[config.mk]
export PLATFORM = asap7
export DESIGN_NAME = window_threshold_detector
export DESIGN_NICKNAME = d
export VERILOG_FILES = /design/src/rtl/window_threshold_detector.sv
export SDC_FILE = /design/constraint.sdc
export NUM_CORES = 1
export LEC_CHECK = 0
export BUFFER_PORTS_ARGS = -buffer_cell BUFx4_ASAP7_75t_R
export CORE_MARGIN = 2.5
export CORE_UTILIZATION = 50
export CORNER = TC
export CTS_CLUSTER_DIAMETER = 40
export CTS_CLUSTER_SIZE = 25
export DETAILED_ROUTE_END_ITERATION = 12
export PLACE_DENSITY = 0.8
export SLEW_MARGIN = 20
export SYNTH_ARGS = -nofsm -noshare
export SYNTH_HDL_FRONTEND = slang
export SYNTH_SLANG_ARGS = --single-unit
[constraint.sdc]
# times in ps, capacitances in fF
create_clock -name clk -period 370 [get_ports clk]
set_input_delay 74 -clock clk [delete_from_list [all_inputs] [get_ports clk]]
set_output_delay 74 -clock clk [all_outputs]
set_load 1 [all_outputs]
[src/rtl/window_threshold_detector.sv]
// Sliding-window hit detector: a sample is a hit when at least K of its N bits are set,
// and detect stays high while at least M of the last W accepted samples were hits.
module window_threshold_detector #(
  parameter int N = 3,
  parameter int K = 2,
  parameter int W = 4,
  parameter int M = 3
) (
  input  logic                     clk,
  input  logic                     rst_n,
  input  logic                     clear,
  input  logic                     in_val,
  input  logic [N-1:0]             in_data,
  output logic [$clog2(N+1)-1:0]   pop,
  output logic                     hit,
  output logic [$clog2(W+1)-1:0]   count,
  output logic                     detect,
  output logic                     detect_rise
);

  localparam int PW = $clog2(N+1);
  localparam int CW = $clog2(W+1);
  localparam logic [PW-1:0] K_P = PW'(K);
  localparam logic [CW-1:0] M_P = CW'(M);

  function automatic logic [PW-1:0] popcount(input logic [N-1:0] d);
    logic [PW-1:0] p;
    p = {PW{1'b0}};
    for (int i = 0; i < N; i++) begin
      p = p + PW'(d[i]);
    end
    return p;
  endfunction

  logic [PW-1:0] pop_q, pop_d;
  logic          hit_q, hit_d;
  logic [W-1:0]  hist_q, hist_d;
  logic [CW-1:0] count_q, count_d;
  logic          detect_q, detect_d;
  logic          rise_q, rise_d;

  logic [PW-1:0] sample_pop;
  logic          sample_hit;
  logic [CW:0]   cnt_ext;
  logic [CW-1:0] cnt_next;
  logic          detect_next;

  // Next-state logic: clear beats accept, idle cycles hold everything but the rise pulse.
  always_comb begin
    pop_d       = pop_q;
    hit_d       = hit_q;
    hist_d      = hist_q;
    count_d     = count_q;
    detect_d    = detect_q;
    rise_d      = 1'b0;
    sample_pop  = popcount(in_data);
    sample_hit  = (sample_pop >= K_P);
    // Entry W-1 is the oldest; a window not yet full holds zeros there.
    cnt_ext     = {1'b0, count_q} + {{CW{1'b0}}, sample_hit} - {{CW{1'b0}}, hist_q[W-1]};
    if (cnt_ext[CW]) begin
      cnt_next = {CW{1'b0}};
    end else begin
      cnt_next = cnt_ext[CW-1:0];
    end
    detect_next = (cnt_next >= M_P);
    if (clear) begin
      pop_d    = {PW{1'b0}};
      hit_d    = 1'b0;
      hist_d   = {W{1'b0}};
      count_d  = {CW{1'b0}};
      detect_d = 1'b0;
      rise_d   = 1'b0;
    end else if (in_val) begin
      pop_d    = sample_pop;
      hit_d    = sample_hit;
      hist_d   = W'({hist_q, sample_hit});
      count_d  = cnt_next;
      detect_d = detect_next;
      rise_d   = detect_next & ~detect_q;
    end else begin
      rise_d   = 1'b0;
    end
  end

  // State registers with asynchronous clear.
  always_ff @(posedge clk or negedge rst_n) begin
    if (!rst_n) begin
      pop_q    <= {PW{1'b0}};
      hit_q    <= 1'b0;
      hist_q   <= {W{1'b0}};
      count_q  <= {CW{1'b0}};
      detect_q <= 1'b0;
      rise_q   <= 1'b0;
    end else begin
      pop_q    <= pop_d;
      hit_q    <= hit_d;
      hist_q   <= hist_d;
      count_q  <= count_d;
      detect_q <= detect_d;
      rise_q   <= rise_d;
    end
  end

  assign pop         = pop_q;
  assign hit         = hit_q;
  assign count       = count_q;
  assign detect      = detect_q;
  assign detect_rise = rise_q;

endmodule

==> impl_metrics.py, run 1 <==
metrics = {
    "sta": {
        "period_needed_ps": 256,
        "tns_ps": 0,
        "max_freq_mhz": 3900,
        "grt_setup_unrepaired": "no",
        "tightestPinTransition_ps": 84.2,
        "setup_viol": 0,
        "post-route-period-util_pct": 69.3,
        "timing.hold.ws_ps": 32.3,
        "skew_ps": 2.06,
        "hold_viol": 0,
        "slew-limit-headroom_pct": 73.7,
        "maxSlewViolCount": 0,
    },
    "setup_path": {
        "crit_chain": "INVx4 -> BUFx4",
        "crit_family": "flip-flops",
        "end_kind": "output pin",
        "required_ps": 296,
        "arrival_ps": 182,
        "critPathMaxFanout": 7,
        "crit_buf_inv": 2,
        "slowest_stage": "DFFASRHQNx1",
        "crit_type": "reg2out",
        "r2r_setup_slack_ps": 157,
        "cp-start-kind": "flip-flop",
        "critPathMaxStageDelay_ps": 93,
    },
    "run": {
        "drv_cap": 0,
    },
    "power_and_ir_drop": {
        "swShare_pct": 35.7,
        "p_int_uw": 41.7,
        "power_frac_comb_pct": 31.2,
        "p_sw_uw": 23.2,
        "p_seq_share_pct": 39.9,
        "p_clk_share_pct": 28.9,
        "power.density_nw_per_um2": 5570,
        "power_uw": 64.8,
        "p_leak_nw": 8.30,
        "peakVddDrop_uv": 2110,
    },
    "die": {
        "die_h_um": 9.24,
        "io_pins": 15,
        "row_count": 14,
        "coreArea_sq_um": 15.7,
        "initial_core_util_pct": 57.1,
        "dieArea_sq_um": 85.3,
        "die_w_um": 9.24,
    },
    "min_path": {
        "worstHoldPathType": "in2async",
    },
    "finish": {
        "post_route_cells_drive_above_1_share_pct": 44.2,
        "fill_cells": 83,
        "antennaDiodeCount": 0,
        "area_growth_pct": 29.5,
        "fin_nets": 96,
        "regArea_sq_um": 3.79,
        "multiInputGateArea_sq_um": 4.26,
    },
    "drt": {
        "drtIter0Drc": 27,
        "first_pass_iters": 2,
        "vias_per_cell": 5.56,
        "vias": 634,
        "wl_per_cell_um": 1.51,
        "wirelength_um": 172,
        "drcViolationCount": 0,
        "ant_nets": 0,
    },
    "clock_network": {
        "cts_made_buffers": 3,
        "cts_tree": "built",
        "cts-root-buf": "BUFx2",
        "cts-resized-gates": 0,
        "clock-sinks": 10,
        "cts_max_level": 1,
        "clock_latency_ps": 39,
        "clockBufferDepth": 2,
        "postCtsSetupRepairBufs": 0,
        "ctsHoldBuffers": 0,
        "path_clk_slew_ps": 18,
    },
    "grt": {
        "grt_use_total_pct": 2.51,
        "grt_pass1_wl_um": 269,
        "grt_pass1_vias": 556,
        "grt_max_degree": 16,
        "overflow": 0,
    },
    "yosys": {
        "ys_ff_latch": 10,
        "ys.flop_type": "DFFASRHQNx1",
        "syn-cell-area_sq_um": 8.98,
        "synth-seq-area-share_pct": 42.2,
        "synth_cell_types": 29,
        "synth_warnings": 1,
        "avgSynthCellArea_sq_um": 0.145,
        "synthArstFlopShare_pct": 100,
        "synth_cells": 62,
    },
    "place": {
        "numPortBuffers": 14,
        "post-dp-hpwl_um": 142,
        "gp_congestion": 0.485,
    },
    "status": {
        "status": "completed",
    },
}
-- state kept, by name (all words and copies together), names as in the netlist --
name and flops:
count 3, detect 1, detect_rise 1, hist_q 3, pop 2
-- worst reg2reg max path, stage delays in order, from the launching register on --
cell and delay (ps):
DFFASRHQNx1 93, INVx4 22, AND3x1 36, OR2x2 23, AO32x1 23
-- cells in the mapped netlist (2+ instances only) --
master,number,area [sq um]
DFFASRHQNx1,10,3.79
INVx1,9,0.394
OA211x2,6,0.700
NAND2x1,5,0.437
OA21x2,3,0.306
AND3x1,2,0.175
AO21x1,2,0.175
BUFx2,2,0.146
INVx2,2,0.117
OR2x2,2,0.175
-- power groups by stage --
stage / clock network (mW) / logic [mW] / registers [mW]
global route: 0.0208 / 0.0212 / 0.0260
CTS: 0.0192 / 0.0204 / 0.0259
global placement: 0 / 0.0202 / 0.0264
floorplan: 0 / 0.0162 / 0.0248
detailed placement: 0 / 0.0203 / 0.0264
finish: 0.0187 / 0.0202 / 0.0259
-- metrics by stage --
step | instances | instance area, sq um | setup slack, ps | util, %
floorplan | 71 | 9.37 | 103 | -
global placement | 111 | 11.4 | 96.3 | 72.6
detailed placement | 111 | 11.4 | 94.7 | 72.6
CTS | 114 | 11.6 | 113 | 74.0
global route | 114 | 11.6 | 108 | 74.0
finish | 114 | 11.6 | 114 | 74.0
-- cells by family (layout without fill, tap and decap cells) --
kind of cell	Yosys count	in the layout	share of synthesized area (%)
adder cells (fa/ha/maj)	1	1	2.27
buffers and inverters	15	30	9.90
other	1	10	0.487
flip-flops	10	10	42.2
AND/OR/NAND/NOR	16	16	17.4
AO/OA/AOI/OAI	18	18	26.0
XOR/XNOR	1	1	1.79
-- worst paths after layout --
path	startpoint	end	depth (start not counted)
setup / recovery	count[0]	count[0]	2
hold / removal	rst_n	detect_rise	1
setup reg to reg	count[0]	count[2]	4
hold reg to reg	detect	detect_rise	1
max in group asynchronous	rst_n	count[2]	1
min in group clk	clear	count[1]	2
-- placed cells by master (no fill, tap or decap), types with 2 or more instances in the layout --
cell type    count
OR2x2            2
INVx2            2
DFFASRHQNx1     10
OA211x2          6
TIEHIx1         10
NAND2x1          5
OA21x2           3
INVx1            9
AND3x1           2
BUFx2            3
BUFx4           14
AO21x1           2
-- routing by layer --
| metal | track usage, % | vias up | wire (um) |
|---|---|---|---|
| M1 | - | 249 | - |
| M2 | 5.21 | 322 | 62 |
| M3 | 4.50 | 50 | 77 |
| M4 | 1.36 | 13 | 21 |
| M5 | 1.23 | 0 | 10 |
| M6 | 0 | 0 | 0 |
| M7 | 0 | - | 0 |
-- cell type report --
| cell class | count | share of cell area, % |
|---|---|---|
| clock buffer | 3 | 1.88 |
| inverter | 12 | 5.14 |
| multi-input combinational | 36 | 36.6 |
| sequential | 10 | 32.6 |
| tap | 28 | 7.02 |
| tie | 10 | 3.76 |
| timing repair buffer | 15 | 13.0 |
Power figures use the tool's default switching activity.
==> run 2: changes to the inputs <==
==> constraint.sdc (replaced) <==
# times in ps, capacitances in fF
create_clock -name clk -period 250 [get_ports clk]
set_input_delay 50 -clock clk [delete_from_list [all_inputs] [get_ports clk]]
set_output_delay 50 -clock clk [all_outputs]
set_load 1 [all_outputs]
==> run 2 against run 1 <==
Global-route usage is 0.21 points higher. Die area stayed put. Sequential power is 48% higher. Sequential share of layout area is 0.48 points lower. Highest routed layer unchanged. Power is 71% higher. Clock skew is 0.20 ps higher. Sequential cell count stayed put. Critical path type unchanged. Cell area is 1.5% higher. Via count is 3.5% higher. Largest power group is now the clock network. Worst setup slack worse by 98 ps. Combinational power is 49% higher.
==> impl_metrics.py, run 2 (synthesis results as in run 1) <==
metrics = {
    "setup_path": {
        "end_kind": "output pin",
        "r2r_start": "count[0]",
        "required_ps": 200,
        "critPathMaxFanout": 7,
        "cp-start-kind": "flip-flop",
        "r2r_setup_slack_ps": 33,
        "crit_family": "flip-flops",
        "crit_type": "reg2out",
        "arrival_ps": 184,
        "crit_buf_inv": 2,
        "r2r_cells": 4,
        "crit_chain": "INVx4 -> BUFx4",
        "r2r-end": "count[2]",
        "slowest_stage": "DFFASRHQNx1",
        "critPathMaxStageDelay_ps": 93,
    },
    "sta": {
        "tns_ps": 0,
        "skew_ps": 2.26,
        "period_needed_ps": 234,
        "maxSlewViolCount": 0,
        "setup_viol": 0,
        "tightestPinTransition_ps": 84.5,
        "hold_viol": 0,
        "slew-limit-headroom_pct": 73.6,
        "max_freq_mhz": 4270,
        "post-route-period-util_pct": 93.6,
        "grt_setup_unrepaired": "no",
    },
    "grt": {
        "grt_max_degree": 16,
        "grt_pass1_vias": 627,
        "overflow": 0,
        "grt_use_total_pct": 2.72,
        "grt_pass1_wl_um": 296,
    },
    "die": {
        "io_pins": 15,
        "dieArea_sq_um": 85.3,
        "row_count": 14,
        "coreArea_sq_um": 15.7,
        "die_w_um": 9.24,
        "die_h_um": 9.24,
        "initial_core_util_pct": 57.1,
    },
    "run": {
        "drv_cap": 0,
    },
    "drt": {
        "ant_nets": 0,
        "wl_per_cell_um": 1.58,
        "first_pass_iters": 2,
        "wirelength_um": 182,
        "drcViolationCount": 0,
        "vias_per_cell": 5.70,
        "drtIter0Drc": 29,
        "vias": 656,
    },
    "clock_network": {
        "clock_latency_ps": 40,
        "cts-resized-gates": 0,
        "path_clk_slew_ps": 20,
        "cts-root-buf": "BUFx2",
        "cts_tree": "built",
        "cts_made_buffers": 3,
        "clock-sinks": 10,
        "ctsHoldBuffers": 0,
        "clockBufferDepth": 2,
        "postCtsSetupRepairBufs": 0,
        "cts_max_level": 1,
    },
    "min_path": {
        "worstHoldPathType": "in2async",
    },
    "place": {
        "numPortBuffers": 14,
        "post-dp-hpwl_um": 151,
        "gp_congestion": 0.510,
    },
    "status": {
        "status": "completed",
    },
    "power_and_ir_drop": {
        "power.density_nw_per_um2": 9380,
        "p_leak_nw": 8.54,
        "peakVddDrop_uv": 2540,
        "power_uw": 111,
    },
    "finish": {
        "fin_nets": 96,
        "layout_common_cells": "14 x BUFx4, 10 x DFFASRHQNx1, 10 x TIEHIx1",
        "fill_cells": 96,
        "mostFrequentLayoutCell": "BUFx4",
        "antennaDiodeCount": 0,
        "post_route_cells_drive_above_1_share_pct": 44.8,
        "area_growth_pct": 31.5,
    },
}
[run 2: cell types whose count changed in the layout (fill, tap and decap cells not counted)]
| cell | before | now |
|---|---|---|
| BUFx8 | 0 | 1 |
[run 2: worst max-delay path by stage]
stage / startpoint / to / slack [ps] / cells past startpoint
final: count[0] / count[0] / 16 / 2
after global routing: count[0] / count[0] / 9 / 2
after CTS: count[0] / count[0] / 16 / 2
after detailed placement: in_data[1] / count[0] / 11 / 7
after global placement: in_data[1] / detect_rise / 13 / 6
after floorplan: in_data[1] / count[1] / 7 / 5
[run 2: where the power goes]
group | switching [mW] | internal, mW
combinational | 0.0146 | 0.0154
clock | 0.0170 | 0.0255
sequential | 0.00447 | 0.0339
[run 2: worst register-to-register path: stages (launching register included)]
cell         delay, ps
DFFASRHQNx1         93
INVx4               22
AND3x1              36
OR2x2               24
AO32x1              24
[run 2: cell type report]
| type | count | area, sq um | area share [%] |
|---|---|---|---|
| Multi-Input combinational cell | 36 | 4.26 | 36.0 |
| Sequential cell | 10 | 3.79 | 32.1 |
| Timing Repair Buffer | 15 | 1.52 | 12.8 |
| Tap cell | 28 | 0.816 | 6.91 |
| Inverter | 12 | 0.598 | 5.06 |
| Tie cell | 10 | 0.437 | 3.70 |
| Clock buffer | 4 | 0.394 | 3.33 |
[run 2: metal layers]
metal	part of all wire (%)	track usage (%)	wire length, um
M7	0	0	0
M6	0	0	0
M5	3.8	1.04	7
M4	9.3	1.50	17
M3	51	5.52	92
M2	35	5.14	64
[run 2: per-stage QoR]
stage | utilization (%) | hold WS (ps) | instances | area [sq um] | setup slack, ps
floorplan | - | 28.8 | 71 | 9.37 | 6.61
global placement | 72.6 | 53.3 | 111 | 11.4 | 13.0
detailed placement | 72.6 | 53.6 | 111 | 11.4 | 10.9
CTS | 75.1 | 6.41 | 115 | 11.8 | 15.7
global route | 75.1 | 3.49 | 115 | 11.8 | 9.43
finish | 75.1 | 6.30 | 115 | 11.8 | 15.9
==> run 3: changes to the inputs <==
--- a/config.mk
+++ b/config.mk
@@ -6,13 +6,15 @@
 export NUM_CORES = 1
 export LEC_CHECK = 0
 export BUFFER_PORTS_ARGS = -buffer_cell BUFx4_ASAP7_75t_R
+export CELL_PAD_IN_SITES_DETAIL_PLACEMENT = 1
+export CELL_PAD_IN_SITES_GLOBAL_PLACEMENT = 2
 export CORE_MARGIN = 2.5
-export CORE_UTILIZATION = 50
+export CORE_UTILIZATION = 34
 export CORNER = TC
 export CTS_CLUSTER_DIAMETER = 40
 export CTS_CLUSTER_SIZE = 25
 export DETAILED_ROUTE_END_ITERATION = 12
-export PLACE_DENSITY = 0.8
+export PLACE_DENSITY = 0.82
 export SLEW_MARGIN = 20
 export SYNTH_ARGS = -nofsm -noshare
 export SYNTH_HDL_FRONTEND = slang
==> run 3 against run 2 <==
Worst setup slack better by 1.2 ps. Cell count grew 6.1%. Sequential share of layout area down 0.16 points. Power shrank 13%. Non-clock buffer count is the same. Die area grew 20%. First-iteration DRC count is 52% lower. Hold slack better by 1.2 ps. Clock skew grew 0.56 ps. Clock-buffer cell count down 1. Clock power fell by 36%. Global-route usage fell by 0.23 points. Critical path type unchanged. Largest power group is now sequential cells.
==> impl_metrics.py, run 3 (synthesis results as in run 1) <==
metrics = {
    "die": {
        "die_h_um": 10.1,
        "initial_core_util_pct": 36.4,
        "coreArea_sq_um": 24.7,
        "die_w_um": 10.1,
        "io_pins": 15,
        "row_count": 18,
        "dieArea_sq_um": 103,
    },
    "place": {
        "numPortBuffers": 14,
        "post-dp-hpwl_um": 164,
        "gp_congestion": 0.457,
    },
    "drt": {
        "first_pass_iters": 2,
        "wl_per_cell_um": 1.66,
        "drcViolationCount": 0,
        "wirelength_um": 203,
        "drtIter0Drc": 14,
        "vias_per_cell": 5.28,
        "ant_nets": 0,
        "vias": 644,
    },
    "clock_network": {
        "ctsHoldBuffers": 0,
        "cts_made_buffers": 3,
        "postCtsSetupRepairBufs": 0,
        "path_clk_slew_ps": 19,
        "cts-resized-gates": 0,
        "cts_max_level": 1,
        "cts-root-buf": "BUFx2",
        "clock-sinks": 10,
        "clockBufferDepth": 2,
        "cts_tree": "built",
        "clock_latency_ps": 39,
    },
    "sta": {
        "timing.hold.ws_ps": 7.54,
        "grt_setup_unrepaired": "no",
        "maxSlewViolCount": 0,
        "tns_ps": 0,
        "tightestPinTransition_ps": 85.3,
        "post-route-period-util_pct": 93.2,
        "setup_viol": 0,
        "slew-limit-headroom_pct": 73.3,
        "skew_ps": 2.82,
        "hold_viol": 0,
        "max_freq_mhz": 4290,
        "period_needed_ps": 233,
    },
    "grt": {
        "overflow": 0,
        "grt_use_total_pct": 2.49,
        "globalRoutem2Util_pct": 4.80,
        "grt.busiest_layer": "M2",
        "gr-usage-m4_pct": 1.40,
        "grt_max_degree": 16,
        "grt_pass1_wl_um": 315,
        "m3_usage_pct": 4.50,
        "grt_pass1_vias": 661,
    },
    "setup_path": {
        "crit_buf_inv": 2,
        "crit_type": "reg2out",
        "r2r_cells": 4,
        "r2r_start": "count[0]",
        "end_kind": "output pin",
        "slowest_stage": "DFFASRHQNx1",
        "arrival_ps": 183,
        "crit_start": "count[0]",
        "crit_family": "flip-flops",
        "required_ps": 200,
        "critPathMaxStageDelay_ps": 92,
        "cp_num_cells": 2,
        "cp-start-kind": "flip-flop",
        "critPathMaxFanout": 7,
        "r2r-end": "count[2]",
        "r2r_setup_slack_ps": 37,
        "crit_chain": "INVx4 -> BUFx4",
    },
    "finish": {
        "area_growth_pct": 32.1,
        "mostFrequentLayoutCell": "BUFx4",
        "post_route_cells_drive_above_1_share_pct": 44.2,
        "antennaDiodeCount": 0,
        "fin_nets": 96,
        "layout_common_cells": "14 x BUFx4, 10 x DFFASRHQNx1, 10 x TIEHIx1",
    },
    "run": {
        "drv_cap": 0,
    },
    "power_and_ir_drop": {
        "peakVddDrop_uv": 2660,
        "power.density_nw_per_um2": 8090,
        "p_leak_nw": 8.30,
    },
    "min_path": {
        "worstHoldPathType": "in2async",
    },
    "status": {
        "status": "completed",
    },
}
[run 3: cell types whose count changed in the layout (fill, tap and decap cells not counted)]
cell / before / now
BUFx8: 1 / 0
[run 3: metrics by stage]
step / util, % / worst slack (ps) / total power [mW] / cells / cell area [sq um]
2_1_floorplan: - / 6.61 / 0.0607 / 71 / 9.37
3_3_place_gp: 47.2 / 11.8 / 0.0692 / 119 / 11.6
3_5_place_dp: 47.2 / 10.5 / 0.0696 / 119 / 11.6
4_1_cts: 48.1 / 16.0 / 0.0966 / 122 / 11.9
5_1_grt: 48.1 / 10.4 / 0.0997 / 122 / 11.9
6_report: 48.1 / 17.1 / 0.0960 / 122 / 11.9
[run 3: area by class of cell]
type                    instances  area (sq um)
repair buffers                 15          1.52
inverters                      12         0.598
clock buffers                   3         0.219
flip-flops and latches         10          3.79
well taps                      36          1.05
fillers                       174          12.8
multi-input cells              36          4.26
tie cells                      10         0.437
[run 3: per-layer routing]
| metal | routed length [um] | vias up | share of wire [%] |
|---|---|---|---|
| M1 | - | 249 | - |
| M2 | 80 | 369 | 39 |
| M3 | 95 | 19 | 47 |
| M4 | 15 | 7 | 7.4 |
| M5 | 11 | 0 | 5.4 |
| M6 | 0 | 0 | 0 |
| M7 | 0 | - | 0 |
[run 3: report_power, final]
part           internal (mW)  total (mW)  leakage (nW)  switching [mW]
clock                 0.0124      0.0273         0.205          0.0150
combinational         0.0154      0.0302          6.58          0.0148
sequential            0.0339      0.0384          1.51         0.00451
[run 3: worst max path at each step]
| stage | endpoint | slack [ps] |
|---|---|---|
| 3_3_place_gp | count[0] | 12 |
| 3_5_place_dp | detect_rise | 10 |
| 6_report | count[0] | 17 |
| 4_1_cts | count[0] | 16 |
| 5_1_grt | count[0] | 10 |
| 2_1_floorplan | count[1] | 7 |
